## src/rtl/uio_bus_scheduler.sv

```systemverilog
// uio_bus_scheduler: round-robin time-sharing of the uio pad bus with bounded hold and turnaround gap
module uio_bus_scheduler #(
  parameter int NREQ       = 4,
  parameter int MAX_HOLD   = 16,
  parameter int TURNAROUND = 1
) (
  input  logic              clk,
  input  logic              rst,
  input  logic              ena,
  input  logic [NREQ-1:0]   req,
  input  logic [NREQ-1:0]   dir,
  input  logic [NREQ*8-1:0] wdata,
  input  logic [NREQ-1:0]   done,
  output logic [NREQ-1:0]   gnt,
  output logic [7:0]        rdata,
  output logic              rvalid,
  output logic              busy,
  input  logic [7:0]        uio_in,
  output logic [7:0]        uio_out,
  output logic [7:0]        uio_oe
);
  localparam int SW = (NREQ > 1) ? $clog2(NREQ) : 1;
  localparam int HW = $clog2(MAX_HOLD);
  typedef enum logic [1:0] {IDLE, TURN, OWN} state_t;
  state_t            state_q, state_d;
  logic [SW-1:0]     ptr_q, ptr_d, sel_q, sel_d, pick;
  logic              dir_q, dir_d, rvalid_q, rvalid_d, rel;
  logic [HW-1:0]     hcnt_q, hcnt_d;
  logic [1:0]        tcnt_q, tcnt_d;
  logic [NREQ-1:0]   gnt_q, gnt_d;
  logic [7:0]        rdata_q, rdata_d;

  function automatic logic [SW-1:0] wrap(input int s);
    return SW'(s >= NREQ ? s - NREQ : s);
  endfunction

  // Descending scan so the requester closest to ptr wins
  always_comb begin
    pick = ptr_q;
    for (int k = NREQ - 1; k >= 0; k--)
      if (req[wrap(int'(ptr_q) + k)]) pick = wrap(int'(ptr_q) + k);
  end

  always_comb begin
    state_d  = state_q;
    ptr_d    = ptr_q;
    sel_d    = sel_q;
    dir_d    = dir_q;
    hcnt_d   = hcnt_q;
    tcnt_d   = tcnt_q;
    gnt_d    = gnt_q;
    rvalid_d = (state_q == OWN) && !dir_q;
    rdata_d  = rvalid_d ? uio_in : rdata_q;
    rel      = done[sel_q] || !req[sel_q] || (hcnt_q == HW'(MAX_HOLD - 1));
    if (state_q == IDLE && |req) begin
      sel_d = pick;
      dir_d = dir[pick];
      if (TURNAROUND == 0) begin
        state_d = OWN;
        gnt_d   = NREQ'(1) << pick;
        hcnt_d  = '0;
      end else begin
        state_d = TURN;
        tcnt_d  = 2'(TURNAROUND - 1);
      end
    end else if (state_q == TURN) begin
      if (!req[sel_q]) state_d = IDLE;
      else if (tcnt_q == '0) begin
        state_d = OWN;
        gnt_d   = NREQ'(1) << sel_q;
        hcnt_d  = '0;
      end else tcnt_d = tcnt_q - 2'd1;
    end else if (state_q == OWN) begin
      hcnt_d = hcnt_q + 1'b1;
      if (rel) begin
        state_d = IDLE;
        gnt_d   = '0;
        ptr_d   = wrap(int'(sel_q) + 1);
      end
    end
  end

  always_ff @(posedge clk) begin
    if (rst) begin
      state_q  <= IDLE;
      ptr_q    <= '0;
      sel_q    <= '0;
      dir_q    <= 1'b0;
      hcnt_q   <= '0;
      tcnt_q   <= '0;
      gnt_q    <= '0;
      rdata_q  <= '0;
      rvalid_q <= 1'b0;
    end else if (ena) begin
      state_q  <= state_d;
      ptr_q    <= ptr_d;
      sel_q    <= sel_d;
      dir_q    <= dir_d;
      hcnt_q   <= hcnt_d;
      tcnt_q   <= tcnt_d;
      gnt_q    <= gnt_d;
      rdata_q  <= rdata_d;
      rvalid_q <= rvalid_d;
    end
  end

  assign gnt     = gnt_q;
  assign rdata   = rdata_q;
  assign rvalid  = rvalid_q;
  assign busy    = state_q != IDLE;
  assign uio_oe  = (state_q == OWN && dir_q) ? 8'hFF : 8'h00;
  assign uio_out = (state_q == OWN && dir_q) ? wdata[8*sel_q +: 8] : 8'h00;
endmodule
```

## config.mk

```make
export PLATFORM = asap7
export DESIGN_NAME = uio_bus_scheduler
export DESIGN_NICKNAME = d
export VERILOG_FILES = /design/src/rtl/uio_bus_scheduler.sv
export SDC_FILE = /design/constraint.sdc
export NUM_CORES = 1
export LEC_CHECK = 0
export BUFFER_PORTS_ARGS = -buffer_cell BUFx2_ASAP7_75t_R
export CAP_MARGIN = 15
export CORE_MARGIN = 1
export CORE_UTILIZATION = 45
export CORNER = TC
export DETAILED_ROUTE_END_ITERATION = 12
export PLACE_DENSITY = 0.8
export SLEW_MARGIN = 20
export SYNTH_ARGS = -nofsm -noshare
export SYNTH_HDL_FRONTEND = slang
export SYNTH_SLANG_ARGS = --single-unit
```

## constraint.sdc

```tcl
# times in ps, capacitances in fF
create_clock -name clk -period 270 [get_ports clk]
set_clock_uncertainty 10 [all_clocks]
set_input_delay 54 -clock clk [delete_from_list [all_inputs] [get_ports clk]]
set_output_delay 54 -clock clk [all_outputs]
set_load 1 [all_outputs]
```

==> run metrics, run 1 <==
RSZ-0062 raised after global routing true; crit path DAT approximately 270 ps; PD cells 7350 nW/µm²; cell count after synthesis between 200 and 250; share of cells above drive strength 1 0.581; WL M3 approximately 320 µm; global-route wire length before repair around 1.1 mm; die height 9.97 µm; Final Cell Area 38.7 µm²; yosys warns 1; CTS tree done; max frequency slightly below 3000 MHz; Remaining DRCs 0; failing checks negative setup slack; crit path to uio_out[1]; Clock transition at path regs between 40 and 50 ps; largest net degree at the start of global routing 17; DRT iter0 DRCs 70; DRT Pass-1 Iters 4; wl on M2 roughly 250 µm; Setup Crit Path Kind reg2out; final slew viol count 0; DP HPWL approximately 550 µm; Reg2Reg Setup Slack -7 ps; root buffer cell BUFx2; Synth top area share 0.265; M4 Track Usage GR 0.0230; FF-to-FF End state_q[0]; worst hold-check path type in2reg; Nets around 400; # fillers about 340; final WL about 680 µm; Hold Vio Cnt, Final 0; Layout Cells excl Fill ~400; Critical Path Source Type flip-flop; largest area contributor in the netlist DFFHQNx1; commonest non-fill, non-tap cell in the layout BUFx2; Setup violations, final 20; placed standard-cell area about 37 µm²; dpl cells 388; required time of the worst setup path around 200 ps; sequential area share after synthesis 0.265; CTS Buf Count 3; Initial Util 0.460; maxcap violations 0; Crit path largest cell delay around 72 ps; Clk Latency, worst-skew pair 50 ps; Design Power 284 µW; Syn Area/Cell between 0.1 and 0.15 µm²; CTS Sinks 26; Hold Slack ~18 ps; Rel. slew slack 0.756; Worst Setup SP sel_q[1]; n_diodes 0; vias in the first global route 2538; Avg WL per Cell 1.71 µm; Final WS setup -67.0 ps; reg2reg path depth 6; Util after Layout 0.622; Synth area leaders DFFHQNx1 27%, AO21x1 10%, OA211x2 9.0%; P_leak about 38 nW; number of core rows 29; vias post-DR between 2000 and 3000; crit path max fanout 12; most frequent cells in the layout 80 x BUFx2, 34 x AO21x1, 30 x BUFx3; GRT overflow 0; Worst Setup End Kind output port; clock buffer depth 2; port bufs 84; Tcrit/Tclk final 1.25; status finished with violations; R2R Path Start sel_q[1]; Yosys cell types 32; worst vdd ir ~2200 µV; P&R area growth vs syn 35.4%; GR peak layer M2; chip width 9.97 µm; M3 usage 0.165; Worst-Margin Slew approximately 78 ps; routability cong. between 0.5 and 0.6; Die ar. 99.3 µm²; #FFs+latches synth 26; H-tree Lvls 1; syn nets 300; Tmin final 337 ps; Max stage delay cell, worst path DFFHQNx1; GRT Util Overall 0.0834; M2 usage 0.177; # IOs 85; M4 routed WL 57 µm; CP Cell Sequence BUFx6f -> AND2x2 -> AO21x1 -> OR2x2 -> OA211x2 -> BUFx2; vias per inst around 6.5; total core area ~62 µm²; cell area after synthesis 28.6 µm²; post-route ant nets 0
## final cells by class
class	instances	area, µm²	share of cell area
clock buffers	4	0.335	0.00867
inverters	28	1.28	0.0332
multi-input cells	170	19.0	0.490
flip-flops and latches	26	7.58	0.196
well taps	58	1.69	0.0437
repair buffers	111	8.82	0.228
## sequential cells by signal, summed over array words and instances, names as in the netlist
register,flops
state_q,2
rdata,8
ptr_q,2
dir_q,1
tcnt_q,2
sel_q,2
rvalid,1
gnt,4
hcnt_q,4
## cell families after synthesis
group	Yosys count	share of synthesized area
xor gates and xnor gates	2	0.0112
DFF	26	0.265
and+or+nand+nor	81	0.268
buffers and inverters	50	0.103
AOI/OAI and AO/OA	86	0.352
## worst min-delay path by stage
stage,cells after the start,endpoint,slack [ps],start
after floorplan,2,rvalid,57,rvalid
after global placement,2,rvalid,60,rvalid
after detailed placement,2,rvalid,61,rvalid
after global routing,2,rdata[7],16,uio_in[7]
after CTS,2,rdata[6],18,uio_in[6]
final,2,rdata[7],18,uio_in[7]
## critical path: cells and delay by family, from the launching register on
kind | cells | cell delay, ps
AOI/OAI and AO/OA | 2 | 55
buffers and inverters | 2 | 51
DFF | 1 | 72
and+or+nand+nor | 2 | 44
## synth_stat cells
| master | count |
|---|---|
| AND2x2 | 20 |
| AND2x4 | 2 |
| AND3x1 | 6 |
| AND4x1 | 3 |
| AND5x1 | 6 |
| AO211x2 | 2 |
| AO21x1 | 34 |
| AO221x1 | 2 |
| AO222x2 | 1 |
| AO22x1 | 3 |
| AO31x2 | 4 |
| AO32x1 | 3 |
| AOI211x1 | 2 |
| AOI21x1 | 4 |
| AOI22x1 | 1 |
| BUFx2 | 18 |
| BUFx3 | 3 |
| BUFx6f | 1 |
| DFFHQNx1 | 26 |
| INVx1 | 28 |
| NAND2x1 | 10 |
| NOR2x1 | 9 |
| NOR3x1 | 2 |
| OA211x2 | 22 |
| OA21x2 | 6 |
| OA31x2 | 1 |
| OAI21x1 | 1 |
| OR2x2 | 11 |
| OR3x1 | 7 |
| OR4x1 | 4 |
| OR5x1 | 1 |
| XOR2x2 | 2 |
## repair_timing
item,CTS,global route
setup buffers,4,0
gates resized for setup,14,6
gates cloned,1,0
hold buffers,0,0
setup endpoints to repair,22,25
pin swaps,1,0
## metrics by stage
stage	setup slack (ps)	setup TNS (ps)
floorplan	1.29	0
global placement	-5.12	-63.1
detailed placement	-9.02	-101
CTS	-67.4	-716
global route	-73.9	-901
finish	-67.0	-733
## routing by layer
metal / part of all wire / vias to the layer above
M1: - / 1057
M2: 0.36 / 1312
M3: 0.47 / 167
M4: 0.084 / 58
M5: 0.077 / 0
M6: 0 / 0
M7: 0 / -
## power by group
group          leakage [nW]  internal (mW)  switching [mW]
Sequential             5.72          0.118         0.00301
Combinational          32.0         0.0604          0.0507
Clock                 0.341         0.0183          0.0335
Total                  38.1          0.197          0.0872
Note: power is estimated with default switching activity, not from simulation.
==> inputs of run 2 (changes only) <==
--- a/config.mk
+++ b/config.mk
@@ -11,7 +11,7 @@
 export CORE_UTILIZATION = 45
 export CORNER = TC
 export DETAILED_ROUTE_END_ITERATION = 12
-export PLACE_DENSITY = 0.8
+export PLACE_DENSITY = 0.77
 export SLEW_MARGIN = 20
 export SYNTH_ARGS = -nofsm -noshare
 export SYNTH_HDL_FRONTEND = slang
==> constraint.sdc (replaced) <==
# times in ps, capacitances in fF
create_clock -name clk -period 340 [get_ports clk]
set_clock_uncertainty 10 [all_clocks]
set_input_delay 68 -clock clk [delete_from_list [all_inputs] [get_ports clk]]
set_output_delay 68 -clock clk [all_outputs]
set_load 1 [all_outputs]
==> run 2 against run 1 <==
  * The flow still finishes with violations (negative setup slack)
  * Sequential share of layout area grew 1.1 points
  * Combinational power shrank 27%
  * Core utilization shrank 3.3 points
  * Flip-flop and latch count is the same
  * Final area shrank 5.2%
  * Critical path type unchanged
==> run metrics, run 2 (synthesized netlist as in run 1, its figures left out) <==
GRT overflow 0; status finished with violations; Initial Util 0.460; crit path max fanout 4; Most common cell on crit path BUFx3; post-route ant nets 0; pre-CTS setup slack approximately 35 ps; Avg WL per Cell 1.72 µm; H-tree Lvls 1; Clock transition at path regs 48 ps; number of core rows 29; largest net degree at the start of global routing 23; worst vdd ir about 1300 µV; maxcap violations 0; Clk Latency, worst-skew pair 53 ps; placed standard-cell area approximately 35 µm²; GRT Util Overall 0.0807; P_leak roughly 35 nW; Reg power frac 0.444; chip width 9.97 µm; # fillers 341; CTS tree done; Design Power between 200 and 250 µW; routability cong. 0.524; Critical Path Source Type flip-flop; Tmin final about 350 ps; Int Pwr between 100 and 150 µW; most frequent cells in the layout 79 x BUFx2, 34 x AO21x1, 27 x INVx1; CTS Sinks 26; failing checks negative setup slack; total core area slightly above 60 µm²; worst path bufs/invs 2; share of cells above drive strength 1 0.538; global-route wire length before repair 1.06 mm; DRT Pass-1 Iters 3; P&R area growth vs syn 28.3%; vias per inst ~6.7; clock power share 0.181; required time of the worst setup path ~260 ps; Final Cell Area about 37 µm²; root buffer cell BUFx2; sw frac 0.316; Tcrit/Tclk final 1.04; PD cells roughly 6000 nW/µm²; Rel. slew slack 0.603; Nets 381; # IOs 85; Worst-Margin Slew 127 ps; hold_buf cts 0; CTS Buf Count 3; port bufs 84; worst hold-check path type in2reg; DP HPWL between 500 and 600 µm; Remaining DRCs 0; final WL about 660 µm; max frequency 2830 MHz; part of the power in combinational logic 0.375; Register Area 7.58 µm²; RSZ-0062 raised after global routing true; Crit path largest cell delay around 75 ps; Worst Setup End Kind output port; final slew viol count 0; crit path DAT ~280 ps; die height about 10 µm; DRT iter0 DRCs 37; Die ar. just under 100 µm²; vias post-DR roughly 2500; Final WS setup -13.1 ps; CP delay by family, top flip-flops; clock buffer depth 2; Hold Vio Cnt, Final 0; max reg flops 8; commonest non-fill, non-tap cell in the layout BUFx2; Setup Crit Path Kind reg2out; Setup violations, final 8; sw power a little under 70 µW; CP Cell Sequence BUFx3 -> AND2x4 -> AO21x1 -> OR2x2 -> OA211x2 -> BUFx3; area of the multi-input gates around 18 µm²; Max stage delay cell, worst path DFFHQNx1; n_diodes 0; vias in the first global route between 2000 and 2500
==> run 2: through the flow <==
stage	cells	TNS (ps)	utilization	hold WS, ps
after detailed placement	373	0	0.569	60.9
final	383	-94.8	0.590	29.0
after floorplan	245	0	-	56.6
after CTS	381	-81.5	0.585	28.7
after global routing	383	-146	0.590	26.2
after global placement	373	0	0.569	59.1
==> run 2: routing by layer <==
layer	vias up	wire length (µm)	track usage
M5	0	58	0.0467
M6	0	0	0
M4	58	57	0.0247
M1	1028	-	-
M3	170	303	0.149
M7	-	0	0
M2	1293	241	0.176
==> run 2: worst register-to-register path, stage delays in order (launching register included) <==
cell      delay (ps)
DFFHQNx1          76
BUFx3             28
BUFx3             25
AND2x2            25
AO21x1            16
AND5x1            54
OA31x2            41
OA211x2           27
==> run 2: area by class of cell <==
cell class,instances,share of cell area
clock buffers,3,0.00597
clock inverters,1,0.00199
inverters,28,0.0338
multi-input cells,169,0.497
flip-flops and latches,26,0.207
well taps,58,0.0461
repair buffers,98,0.208
==> run 2: final timing paths <==
kind              startpoint          to  slack, ps  cells past startpoint
setup / recovery    sel_q[1]  uio_out[2]        -13                      6
setup reg to reg    sel_q[1]  state_q[0]         26                      7
hold / removal     uio_in[1]    rdata[1]         29                      2
hold reg to reg       rvalid      rvalid         59                      2
==> run 2: power groups by stage <==
stage / Clock, mW / Combinational, mW / Sequential [mW]
2_1_floorplan: 0 / 0.0574 / 0.101
3_3_place_gp: 0 / 0.0755 / 0.100
3_5_place_dp: 0 / 0.0762 / 0.100
4_1_cts: 0.0396 / 0.0793 / 0.0962
5_1_grt: 0.0416 / 0.0849 / 0.0965
6_report: 0.0392 / 0.0815 / 0.0963
==> run 2: timing repair <==
action,in CTS,in global routing
setup buffers,4,1
gates resized for setup,14,4
cloned,0,1
endpoints found under the setup margin,8,8
pin swaps,2,2
endpoints found under the hold margin,0,0
==> inputs of run 3 (changes only) <==
--- a/config.mk
+++ b/config.mk
@@ -11,6 +11,7 @@
 export CORE_UTILIZATION = 45
 export CORNER = TC
 export DETAILED_ROUTE_END_ITERATION = 12
+export MAX_ROUTING_LAYER = M5
 export PLACE_DENSITY = 0.77
 export SLEW_MARGIN = 20
 export SYNTH_ARGS = -nofsm -noshare
==> run 3 against run 2 <==
  * The flow still finishes with violations (negative setup slack)
  * Global-route usage up 2.2 points
  * Cell count down 1.3%
  * Final area down 2.3%
  * Highest routed layer unchanged
  * Critical path depth unchanged
  * Flip-flop and latch count unchanged
  * Critical endpoint is now uio_out[7]
  * Largest power group unchanged
  * Combinational power down 6.1%
  * Via count down 2.2%
  * Die area unchanged
==> run metrics, run 3 (synthesized netlist as in run 1, its figures left out) <==
Initial Util 0.460; post-route ant nets 0; worst vdd ir 1820 µV; final WL around 640 µm; Hold Vio Cnt, Final 0; crit path DAT ~270 ps; Remaining DRCs 0; CP Cell Sequence BUFx3 -> AND2x2 -> AO21x1 -> OR2x2 -> OA211x2 -> BUFx2; crit path max fanout 8; P&R area growth vs syn 25.4%; Clk Latency, worst-skew pair 52 ps; Tcrit/Tclk final 1.03; commonest non-fill, non-tap cell in the layout BUFx2; share of cells above drive strength 1 0.528; Nets roughly 380; most frequent cells in the layout 87 x BUFx2, 34 x AO21x1, 28 x INVx1; Clock transition at path regs approximately 47 ps; largest net degree at the start of global routing 23; PD cells 5900 nW/µm²; RSZ-0062 raised after global routing true; Die ar. roughly 99 µm²; H-tree Lvls 1; # fillers about 350; Critical Path Source Type flip-flop; vias per inst approximately 6.6; required time of the worst setup path roughly 260 ps; setup TNS -84.1 ps; Worst Setup End Kind output port; hold_buf cts 0; Avg WL per Cell 1.69 µm; pre-CTS setup slack approximately 35 ps; Setup Crit Path Kind reg2out; Final WS setup -11.5 ps; chip width around 10 µm; failing checks negative setup slack; Design Power 211 µW; die height between 9 and 10 µm; number of core rows 29; Util after Layout 0.576; CTS tree done; status finished with violations; M4 routed WL between 50 and 60 µm; Crit path largest cell delay between 60 and 70 ps; wl on M2 about 240 µm; # IOs 85; vias in the first global route 2310; final slew viol count 0; routability cong. 0.539; Setup violations, final 8; worst hold-check path type in2reg; DP HPWL ~510 µm; Final Cell Area 35.8 µm²; port bufs 84; WL M3 roughly 290 µm; vias post-DR 2494; total core area 62.2 µm²; Tmin final 351 ps; root buffer cell BUFx2; n_diodes 0; Worst-Margin Slew 125 ps; GRT overflow 0; placed standard-cell area 35.4 µm²; Rel. slew slack 0.609; max reg flops 8; Max stage delay cell, worst path DFFHQNx1; CTS Buf Count 3; global-route wire length before repair roughly 1.0 mm; max frequency approximately 2800 MHz; maxcap violations 0; CTS Sinks 26; clock buffer depth 2; DRT iter0 DRCs 60; P_leak around 33 nW; GRT Util Overall 0.103; Highest Signal Layer M5; DRT Pass-1 Iters 4
-- run 3: changes by cell type in the layout (fill, tap and decap cells not counted) --
cell / before / now
AND2x2: 18 / 20
BUFx6f: 3 / 0
BUFx2: 79 / 87
BUFx4f: 0 / 1
AND2x4: 4 / 2
INVx2: 1 / 0
INVx1: 27 / 28
BUFx3: 19 / 8
-- run 3: cell type report --
type,instances,area [µm²],area share
inverters,28,1.22,0.0342
flip-flops and latches,26,7.58,0.212
repair buffers,93,6.94,0.194
clock inverters,1,0.0729,0.00203
clock buffers,3,0.219,0.00610
well taps,58,1.69,0.0472
multi-input cells,169,18.1,0.505
-- run 3: power by group --
group | switching [mW] | total (mW) | internal [mW] | leakage [nW]
clock network | 0.0282 | 0.0387 | 0.0105 | 0.281
logic | 0.0361 | 0.0765 | 0.0404 | 27.4
registers | 0.00216 | 0.0961 | 0.0939 | 5.72
total | 0.0664 | 0.211 | 0.145 | 33.4
-- run 3: final timing paths --
path / cells after the start / end / slack (ps) / start
setup / recovery: 6 / uio_out[7] / -11 / sel_q[1]
hold / removal: 2 / rdata[2] / 30 / uio_in[2]
setup reg to reg: 5 / gnt[1] / 58 / state_q[0]
hold reg to reg: 2 / rvalid / 59 / rvalid
-- run 3: per-stage QoR --
stage	hold WS, ps	std cells
finish	30.0	378
detailed placement	59.8	373
floorplan	56.6	245
global route	26.4	378
global placement	59.0	373
CTS	29.0	377
-- run 3: metal layers --
layer	vias to the layer above	GRT usage
M7	-	-
M3	150	0.143
M6	0	-
M5	0	0.0523
M1	1018	-
M4	58	0.0226
M2	1268	0.172
-- run 3: repair_timing --
item / in CTS / in global routing
endpoints found under the setup margin: 8 / 8
setup buffers: 0 / 1
cloned: 0 / 0
gates resized for setup: 1 / 1
endpoints found under the hold margin: 0 / 0
-- run 3: critical path: cells and delay by family, from the launching register on --
family / cells / cell delay, ps
DFF: 1 / 67
AOI/OAI and AO/OA: 2 / 55
buffers and inverters: 2 / 53
and+or+nand+nor: 2 / 46
